## config.mk

```make
export PLATFORM = asap7
export DESIGN_NAME = pipe_reg
export DESIGN_NICKNAME = d
export VERILOG_FILES = /design/src/rtl/pipe_pkg.sv /design/src/rtl/pipe_stage.sv /design/src/rtl/pipe_reg.sv
export SDC_FILE = /design/constraint.sdc
export NUM_CORES = 1
export LEC_CHECK = 0
export ABC_AREA = 1
export BUFFER_PORTS_ARGS = -buffer_cell BUFx2_ASAP7_75t_R
export CAP_MARGIN = 20
export CORE_MARGIN = 1.2
export CORE_UTILIZATION = 50
export CORNER = BC
export DETAILED_ROUTE_END_ITERATION = 7
export PLACE_DENSITY = 0.77
export SLEW_MARGIN = 20
export SYNTH_ARGS = -nofsm -noshare
export SYNTH_HDL_FRONTEND = slang
export SYNTH_SLANG_ARGS = --single-unit
```

## constraint.sdc

```tcl
# times in ps, capacitances in fF
create_clock -name clk -period 160 [get_ports clk]
set_input_delay 24 -clock clk [delete_from_list [all_inputs] [get_ports clk]]
set_output_delay 24 -clock clk [all_outputs]
set_load 5 [all_outputs]
```

## src/rtl/pipe_pkg.sv

```systemverilog
// Shared defaults and sizing helper for the pipe_reg register chain.
package pipe_pkg;
  localparam int DEF_WIDTH = 16;
  localparam int DEF_DEPTH = 2;

  // Bits needed to count 0..depth valid stages.
  function automatic int occ_w(input int depth);
    return $clog2(depth + 1);
  endfunction
endpackage

```

## src/rtl/pipe_stage.sv

```systemverilog
// One valid+data pipeline stage with ready/valid handshake and flush.
module pipe_stage #(
  parameter int              WIDTH     = 16,
  parameter logic [WIDTH-1:0] RESET_VAL = '0
) (
  input  logic             clk,
  input  logic             rst,
  input  logic             up_valid,
  input  logic [WIDTH-1:0] up_data,
  input  logic             dn_ready,
  input  logic             flush,
  output logic             valid,
  output logic [WIDTH-1:0] data,
  output logic             ready
);
  logic             valid_q, valid_d;
  logic [WIDTH-1:0] data_q, data_d;
  logic             load;

  // An empty stage accepts regardless of downstream, which closes bubbles.
  assign ready = ~valid_q | dn_ready;
  assign load  = ready & up_valid & ~flush;

  always_comb begin
    valid_d = valid_q;
    data_d  = data_q;
    if (flush) begin
      valid_d = 1'b0;
    end else if (load) begin
      valid_d = 1'b1;
      data_d  = up_data;
    end else if (dn_ready) begin
      valid_d = 1'b0;
    end
  end

  always_ff @(posedge clk or posedge rst) begin
    if (rst) begin
      valid_q <= 1'b0;
      data_q  <= RESET_VAL;
    end else begin
      valid_q <= valid_d;
      data_q  <= data_d;
    end
  end

  assign valid = valid_q;
  assign data  = data_q;
endmodule

```

## src/rtl/pipe_reg.sv

```systemverilog
// DEPTH-stage valid/ready register chain with stall, bubble collapse,
// single-cycle flush and occupancy count.
module pipe_reg
  import pipe_pkg::*;
#(
  parameter int               WIDTH     = DEF_WIDTH,
  parameter int               DEPTH     = DEF_DEPTH,
  parameter logic [WIDTH-1:0] RESET_VAL = '0
) (
  input  logic                      clk,
  input  logic                      rst,
  input  logic                      in_valid,
  output logic                      in_ready,
  input  logic [WIDTH-1:0]          in_data,
  output logic                      out_valid,
  input  logic                      out_ready,
  output logic [WIDTH-1:0]          out_data,
  input  logic                      flush,
  output logic [occ_w(DEPTH)-1:0]   occupancy
);
  localparam int OCC_W = occ_w(DEPTH);

  logic [DEPTH-1:0]            v;
  logic [DEPTH-1:0][WIDTH-1:0] d;
  logic [DEPTH-1:0]            up_v;
  logic [DEPTH-1:0][WIDTH-1:0] up_d;
  // Unpacked so each ripple link is its own signal.
  logic                        rdy [DEPTH+1];

  assign rdy[DEPTH] = out_ready;

  for (genvar g = 0; g < DEPTH; g++) begin : g_stage
    if (g == 0) begin : g_head
      assign up_v[g] = in_valid;
      assign up_d[g] = in_data;
    end else begin : g_body
      assign up_v[g] = v[g-1];
      assign up_d[g] = d[g-1];
    end

    pipe_stage #(
      .WIDTH     (WIDTH),
      .RESET_VAL (RESET_VAL)
    ) u_stage (
      .clk      (clk),
      .rst      (rst),
      .up_valid (up_v[g]),
      .up_data  (up_d[g]),
      .dn_ready (rdy[g+1]),
      .flush    (flush),
      .valid    (v[g]),
      .data     (d[g]),
      .ready    (rdy[g])
    );
  end

  assign in_ready  = rdy[0] & ~flush;
  assign out_valid = v[DEPTH-1] & ~flush;
  assign out_data  = d[DEPTH-1];

  always_comb begin
    occupancy = '0;
    for (int i = 0; i < DEPTH; i++) occupancy = occupancy + OCC_W'(v[i]);
  end
endmodule

```

## Yosys cells after proc, flatten, opt, wreduce, memory -nomap -nowiden

Cells that the tools add are included.
Widths: inputs -> output; s select.

- Logic and storage cells: 26
- Register bits: 34
- Output and inout bits: 20
- Input port bits: 21

- $add $sub $neg: 1
- Mux-type cells: 6
- Reduce and logical (&&, ||, !) cells: 4
- Bitwise operators: 11

Operators by type and width:

| kind | number |
|---|---|
| $and 1x1->1 | 6 |
| $mux 1 | 6 |
| $reduce_bool 3->1 | 2 |
| $reduce_and 2->1 | 2 |
| $not 1->1 | 3 |
| $add 1x1->2 | 1 |
| $or 1x1->1 | 2 |

## Depth between registers and ports, before layout

Gate-level depths: netlist of run 1.

- Depth in word-level cells: 7
- Depth in mapped cells: 6
- Depth with buffers taken out: 5

## Modules after synthesis

A second synthesis of run 1 with hierarchy kept.

- Cells, all modules: 196
- Area, all modules: 31.755 sq um

By module, submodules not included:

| module | cells each | seq. area each (sq um) | area each (sq um) | times used |
|---|---|---|---|---|
| pipe_stage | 95 | 6.444 | 15.615 | 2 |
| pipe_reg | 6 | 0.000 | 0.525 | 1 |

## Worst setup path before layout of run 1

OpenSTA, ideal clock, no wires.

- Kind: register to register
- Start: reg g_stage[1].u_stage.valid_q
- End: reg g_stage[0].u_stage.data_q[10]
- Slack: -2.8 ps
- Required time: 145.1 ps
- Clock period less this slack: 162.8 ps
- Cell stages (with the launch flop): 7
- Data arrival time: 147.9 ps
- Path buffers: 1
- Setup time: 14.9 ps
- Cell sequence: DFFASRHQNx1 > INVx3 > NAND2x2 > OAI21x1 > BUFx6f > OAI21x1 > NAND2x2

- Longest elaborated chain between the ends: 6

RTL lines:

| element | RTL line | text |
|---|---|---|
| start: declaration | pipe_stage.sv:16 | `logic valid_q, valid_d;` |
| start signal: assignment | pipe_stage.sv:42 | `valid_q <= valid_d;` |
| $not 1->1 | pipe_stage.sv:21 | `assign ready = ~valid_q \| dn_ready;` |
| $or 1x1->1 (2 in a row) | pipe_stage.sv:21 |  |
| $and 1x1->1 (2 in a row) | pipe_stage.sv:22 | `assign load = ready & up_valid & ~flush;` |
| $reduce_and 2->1 (no source line) | - |  |
| end signal: assignment | pipe_stage.sv:43 | `data_q <= data_d;` |
| end: declaration | pipe_stage.sv:17 | `logic [WIDTH-1:0] data_q, data_d;` |

No other way between the ends.
A chain may end at the register's enable or synchronous reset.

## Worst setup path after layout of run 1

- Start: reg g_stage[0].u_stage.valid_q
- End: out occupancy[0]

- Longest elaborated chain between the ends: 1

RTL lines:

| element | RTL line | text |
|---|---|---|
| start: declaration | pipe_stage.sv:16 |  |
| start signal: assignment | pipe_stage.sv:42 |  |
| $add 1x1->2 | pipe_reg.sv:63 | `for (int i = 0; i < DEPTH; i++) occupancy = occupancy + OCC_W'(v[i]);` |
| end: declaration | pipe_reg.sv:19 | `output logic [occ_w(DEPTH)-1:0] occupancy` |

No other way between the ends.

==> metrics.md, run 1 <==
| Metric | Value |
|---|---|
| Slowest cell on crit path | `DFFASRHQNx1` |
| Crit path cell chain | `BUFx3 -> XOR2x2 -> BUFx6f` |
| Run status | `finished with violations` |
| Total track usage | `0.05369` |
| Seq pwr share | `0.438` |
| CP required | `between 100 and 150 ps` |
| Slew Limit Fails | `0` |
| Sequential fraction of the synthesis area | `0.4705` |
| Synth warn | `1` |
| I/O Pins | `slightly above 40` |
| Largest net degree at the start of global routing | `35` |
| Layout Nets | `286` |
| Initial core utilization | `0.5314` |
| # DRC | `0` |
| Share of post-route cells with drive strength above 1 | `0.3132` |
| Hold Path Class | `input pin to flip-flop` |
| Vias per cell | `about 5` |
| Grt ovf | `0` |
| Leading cell types in the layout, fill and taps excluded | `48 x BUFx2, 36 x INVx1, 34 x DFFASRHQNx1, 34 x TIEHIx1, 20 x NOR2x1` |
| RSZ-0062 raised after global routing | `yes` |
| DR vias | `1625` |
| Die Height | `9.802 microns` |
| Sw Share | `0.3810` |
| Area Overhead vs Synth | `23.04%` |
| Cell Area, Synth | `27.40 sq um` |
| Clock power frac | `0.193` |
| Simple-gate share of the synthesized area | `0.2437` |
| Hold slack | `2.411 ps` |
| Clk Latency, worst-skew pair | `36 ps` |
| Fmax achieved | `5905 MHz` |
| Leak Pwr | `~15 nW` |
| Final hold viol count | `0` |
| Post-DP HPWL | `about 300 microns` |
| Gate power share | `0.369` |
| CTS H-Tree Depth | `2` |
| CP startpoint kind | `flip-flop` |
| Final worst setup slack | `-9.335 ps` |
| Clock Tree Buf Depth | `2` |
| Overall power | `791.7 uW` |
| Synth Register Bits | `34` |
| Site Rows | `26` |
| Combinational family with the most area after synthesis | `simple AND/OR/NAND/NOR gates` |
| Max_slew headroom | `0.7553` |
| Placed cell count | `299` |
| Max-cap violation count | `0` |
| Internal cell power | `roughly 500 uW` |
| Avg WL per Cell | `approximately 1.3 microns` |
| WS Path Type | `flip-flop to output port` |
| Ant. Diodes | `0` |
| Adder-Cell Fraction of Synth Area | `0` |
| Final Setup Violations | `4` |
| Avg Cell Area, Syn | `0.1442 sq um` |
| Routability cong. | `0.5152` |
| Critical path data arrival time | `145 ps` |
| CTS Root Cell | `BUFx2` |
| Commonest non-fill, non-tap cell in the layout | `BUFx2` |
| Worst vdd ir | `0.004453 V` |
| Tcrit/Tclk final | `1.058` |
| Synth area leader | `DFFASRHQNx1` |
| Non-filler cells, final | `317` |
| Synth top area cells | `DFFASRHQNx1 47%, NAND3x1 9.4%, OAI21x1 7.2%` |
| PwrDens | `23490 mW/mm^2` |
| Drt total wl | `400 microns` |
| Drt pass-1 iters | `2` |
| Failing checks | `setup timing` |
| Die area | `96.08 sq um` |
| CORE AREA | `51.55 sq um` |
| Post-synthesis xor/xnor area fraction | `0.005854` |
| Slew @ Worst Pin | `78.30 ps` |
| CTS tree | `built` |
| IO buf count | `40` |
| Post-synth top area share | `0.4705` |
| Worst-path maximum fanout | `3` |
| Pre-CTS setup slack | `7.332 ps` |
| Vias in the first global route | `1495` |
| First-pass GRT wire length | `674 microns` |
| TritonCTS Buffers | `5` |
| Setup_tns | `-19.81 ps` |
| Final min period | `169.3 ps` |
| Die X | `9.802 microns` |
| Cell variety after synth | `19` |
| Reg clk slew, reported paths | `approximately 21 ps` |
| P_sw | `301.7 uW` |
| Setup Skew | `3.021 ps` |
| Clock tree sinks | `34` |
| Compound-Gate Fraction of Synth Area | `0.1341` |
| Critical Path Sink Type | `output port` |
| Antenna viol nets, final | `0` |
| Initial DRC Count | `29` |
| Post-synthesis cell count | `190` |
| CP max stage delay | `49 ps` |
## state kept, by name, summed over array words and instances, names as in the netlist
name	count
g_stage.u_stage.data	32
g_stage.u_stage.valid	2
## through the flow
stage,utilization,cell area [sq um]
after floorplan,-,28.84
after global placement,0.6205,31.99
after detailed placement,0.6205,31.99
after CTS,0.6377,32.88
after global routing,0.6538,33.71
final,0.6538,33.71
## kinds of logic (layout without fill, tap and decap cells)
| logic type | count (synthesis) | after routing |
|---|---|---|
| buffers and inverters | 63 | 105 |
| other | 1 | 34 |
| flip-flops | 34 | 34 |
| XOR/XNOR | 1 | 1 |
| AO/OA/AOI/OAI | 36 | 36 |
| AND/OR/NAND/NOR | 55 | 55 |
## cell type report
| type | instances | area (sq um) |
|---|---|---|
| clock buffers | 7 | 0.5103 |
| fillers | 298 | 17.85 |
| inverters | 38 | 1.706 |
| multi-input cells | 92 | 10.51 |
| flip-flops and latches | 34 | 12.89 |
| well taps | 52 | 1.516 |
| tie cells | 34 | 1.487 |
| repair buffers | 60 | 5.088 |
## timing repair
| action | CTS | global route |
|---|---|---|
| endpoints found under the setup margin | 3 | 25 |
| setup buffers | 3 | 2 |
| hold buffers | 0 | 5 |
| pin swaps | 1 | 3 |
| gates resized for setup | 6 | 5 |
| gates cloned | 0 | 1 |
| endpoints found under the hold margin | 0 | 5 |
## power by group through the flow
| stage | registers [mW] | logic, mW | clock network (mW) |
|---|---|---|---|
| 6_report | 0.347 | 0.292 | 0.152 |
| 5_1_grt | 0.350 | 0.307 | 0.166 |
| 4_1_cts | 0.347 | 0.288 | 0.157 |
| 3_5_place_dp | 0.356 | 0.282 | 0 |
| 3_3_place_gp | 0.355 | 0.280 | 0 |
| 2_1_floorplan | 0.354 | 0.250 | 0 |
## synthesized netlist by cell type, drive strengths merged
master	number
OAI21	17
AOI21	1
NAND3	16
TIEHI	1
AO21	18
NAND2	18
DFFASRHQN	34
BUF	25
INV	38
NOR2	20
XOR2	1
AND2	1
## final timing paths
kind                       cells after the start  slack, ps                        from                          to
max                                            3         -9    g_stage[0].u_stage.valid                occupancy[0]
min                                            3          2                  in_data[0]  g_stage[0].u_stage.data[0]
max reg2reg                                    7       -0.2    g_stage[1].u_stage.valid  g_stage[0].u_stage.data[7]
min reg2reg                                    3         47  g_stage[0].u_stage.data[0]  g_stage[0].u_stage.data[0]
max in group asynchronous                      3        128                         rst  g_stage[1].u_stage.data[6]
min in group asynchronous                      3         11                         rst  g_stage[1].u_stage.data[8]
## worst max-delay path: cells and delay by family, from the launching register on
kind,cells,cell delay [ps]
xor+xnor,1,25
buf+inv,2,34
flops,1,49
## routing by layer
layer  wire [microns]  vias up  GRT usage
M1                  -      672          -
M2                167      856     0.1279
M3                177       74    0.08975
M4                 31       23    0.02290
M5                 24        0    0.02549
M6                  0        0          0
M7                  0        -          0
(Power assumes the default switching activity.)
==> run 2: changes to the inputs <==
--- a/config.mk
+++ b/config.mk
@@ -6,12 +6,13 @@
 export NUM_CORES = 1
 export LEC_CHECK = 0
 export ABC_AREA = 1
-export BUFFER_PORTS_ARGS = -buffer_cell BUFx2_ASAP7_75t_R
+export BUFFER_PORTS_ARGS = -buffer_cell BUFx3_ASAP7_75t_R
 export CAP_MARGIN = 20
 export CORE_MARGIN = 1.2
 export CORE_UTILIZATION = 50
 export CORNER = BC
 export DETAILED_ROUTE_END_ITERATION = 7
+export HOLD_SLACK_MARGIN = 3.0
 export PLACE_DENSITY = 0.77
 export SLEW_MARGIN = 20
 export SYNTH_ARGS = -nofsm -noshare
==> run 2 against run 1 <==
Effect of this change: the run still ends with setup timing unresolved; fmax shrank 6.2%; setup slack lost 11 ps; die area is the same; flip-flop and latch count is the same; sequential power is essentially flat; global-route usage grew 0.20 points; final area grew 11%; sequential share of layout area shrank 3.8 points; hold slack gained 4.3 ps; register-to-register slack lost 2 ps; critical path type unchanged; largest cell class unchanged; largest power group unchanged.
==> metrics.md, run 2 (same netlist as run 1, synthesis figures left out) <==
| Metric | Value |
|---|---|
| Seq pwr share | `0.382 (-0.056)` |
| Internal cell power | `580.7 uW (+19%)` |
| Drt pass-1 iters | `2 (unchanged)` |
| Non-filler cells, final | `327 (+3.2%)` |
| Vias per cell | `5.232 (+2.1%)` |
| Run status | `finished with violations` |
| Commonest non-fill, non-tap cell in the layout | `BUFx3` |
| Die Height | `9.802 microns (unchanged)` |
| Grt ovf | `0 (unchanged)` |
| Max_slew headroom | `0.6442 (-0.1111)` |
| Reg clk slew, reported paths | `22 ps (about the same)` |
| Post-DP HPWL | `316.8 microns (+3.0%)` |
| CP startpoint | `g_stage[1].u_stage.valid` |
| Hold Path Class | `input pin to async pin` |
| Sequential cell area | `12.89 sq um (unchanged)` |
| WS Path Type | `flip-flop to output port` |
| Vias in the first global route | `1568 (+4.9%)` |
| PwrDens | `24300 mW/mm^2 (+3.5%)` |
| Critical path data arrival time | `157 ps (+11 ps)` |
| Slew Limit Fails | `0 (unchanged)` |
| Pre-CTS setup slack | `6.310 ps (-1.022 ps)` |
| Final hold viol count | `0 (unchanged)` |
| Failing checks | `setup timing` |
| Initial DRC Count | `29 (unchanged)` |
| Cell area after layout | `37.44 sq um (+11%)` |
| Fmax achieved | `5538 MHz (-6.2%)` |
| Largest net degree at the start of global routing | `35 (unchanged)` |
| Setup Skew | `4.192 ps (+1.171 ps)` |
| Placed cell count | `299 (unchanged)` |
| Drt total wl | `459 microns (+15%)` |
| Overall power | `910.0 uW (+15%)` |
| Avg WL per Cell | `1.404 microns (+11%)` |
| CTS tree | `built` |
| Tcrit/Tclk final | `1.129 (+0.07029)` |
| Antenna viol nets, final | `0 (unchanged)` |
| Final worst setup slack | `-20.58 ps (-11.25 ps)` |
| DR vias | `1711 (+5.3%)` |
| Reg2reg setup slack | `-2 ps (-2 ps)` |
| Leading cell types in the layout, fill and taps excluded | `47 x BUFx3, 36 x INVx1, 34 x DFFASRHQNx1, 34 x TIEHIx1, 22 x BUFx2` |
| CP startpoint kind | `flip-flop` |
| Clock power frac | `0.245 (+0.052)` |
| Slew @ Worst Pin | `113.9 ps (+35.56 ps)` |
| Final Setup Violations | `10 (+6)` |
| Area Overhead vs Synth | `36.67%` |
| I/O Pins | `41 (unchanged)` |
| Layout filler cell count | `240 (-19%)` |
| Die X | `9.802 microns (unchanged)` |
| P_sw | `329.2 uW (+9.1%)` |
| Worst-path maximum fanout | `4 (+1)` |
| Worst vdd ir | `0.004506 V (+1.2%)` |
| Sw Share | `0.3618 (-0.01924)` |
| Multi-input combinational cell area | `12.61 sq um (+20%)` |
| Gate power share | `0.373 (+0.004)` |
| RSZ-0062 raised after global routing | `yes` |
| Ant. Diodes | `0 (unchanged)` |
| First-pass GRT wire length | `685 microns (+1.6%)` |
| Share of post-route cells with drive strength above 1 | `0.3964 (+0.08316)` |
| Post-layout util | `0.7262 (+0.07240)` |
| Site Rows | `26 (unchanged)` |
| Reg-to-Reg Start | `g_stage[1].u_stage.valid` |
| IO buf count | `40 (unchanged)` |
| # DRC | `0 (unchanged)` |
| Setup_tns | `-60.55 ps (-40.74 ps)` |
| Critical Path Sink Type | `output port` |
| CTS H-Tree Depth | `2 (unchanged)` |
| Clk Latency, worst-skew pair | `38 ps (+2 ps)` |
| Clock tree sinks | `34 (unchanged)` |
| CTS Root Cell | `BUFx2` |
| Max FFs per register | `32 (unchanged)` |
| Initial core utilization | `0.5314 (unchanged)` |
| TritonCTS Buffers | `5 (unchanged)` |
| Clock Tree Buf Depth | `2 (unchanged)` |
| Routability cong. | `0.5146 (-0.12%)` |
| Die area | `96.08 sq um (unchanged)` |
| Total track usage | `0.05564 (+0.001950)` |
| CP required | `136 ps (about the same)` |
| Leak Pwr | `18.52 nW (+21%)` |
| CORE AREA | `51.55 sq um (unchanged)` |
| Max-cap violation count | `0 (unchanged)` |
| Placed cell areas | `32.63 sq um (+2.0%)` |
| Hold slack | `6.681 ps (+4.270 ps)` |
| Final min period | `180.6 ps (+11.25 ps)` |
| Layout Nets | `295 (+3.1%)` |
[run 2: cell count changes in the layout (fill, tap and decap cells not counted), sizes merged]
cell	before	now
BUF	67	77
[run 2: worst max-delay path, cell delays in order (launching register included)]
cell and delay (ps):
DFFASRHQNx1 58, BUFx3 22, XOR2x2 25, BUFx6f 14
[run 2: repair_timing]
item,CTS,global route
endpoints found under the setup margin,3,20
setup buffers,3,0
hold endpoints to repair,16,0
gates resized for setup,3,19
pin swaps,3,16
cloned,0,1
hold buffers,16,0
[run 2: layout make-up]
type                            count  share of cell area
Timing Repair Buffer               69              0.1706
Inverter                           38             0.04556
Multi-Input combinational cell     92              0.3368
Clock buffer                        8             0.02259
Tie cell                           34             0.03972
Tap cell                           52             0.04050
Sequential cell                    34              0.3442
[run 2: metal layers]
metal,global-route usage,vias up,routed length [microns]
M7,0,-,0
M6,0,0,0
M5,0.02937,0,23
M4,0.02456,24,40
M3,0.09709,105,212
M2,0.1241,906,182
M1,-,676,-
[run 2: power by group through the flow]
stage / Combinational, mW / Sequential [mW] / Clock, mW
2_1_floorplan: 0.250 / 0.354 / 0
3_3_place_gp: 0.299 / 0.355 / 0
3_5_place_dp: 0.302 / 0.356 / 0
4_1_cts: 0.317 / 0.348 / 0.224
5_1_grt: 0.355 / 0.351 / 0.236
6_report: 0.339 / 0.348 / 0.223
[run 2: worst paths after layout]
| kind | to | cells past startpoint |
|---|---|---|
| min | g_stage[1].u_stage.data[0] | 3 |
| max | occupancy[0] | 3 |
| min reg2reg | g_stage[1].u_stage.data[5] | 2 |
| max in group asynchronous | g_stage[1].u_stage.data[10] | 3 |
| max reg2reg | g_stage[0].u_stage.data[0] | 6 |
| min in group clk | g_stage[0].u_stage.valid | 3 |
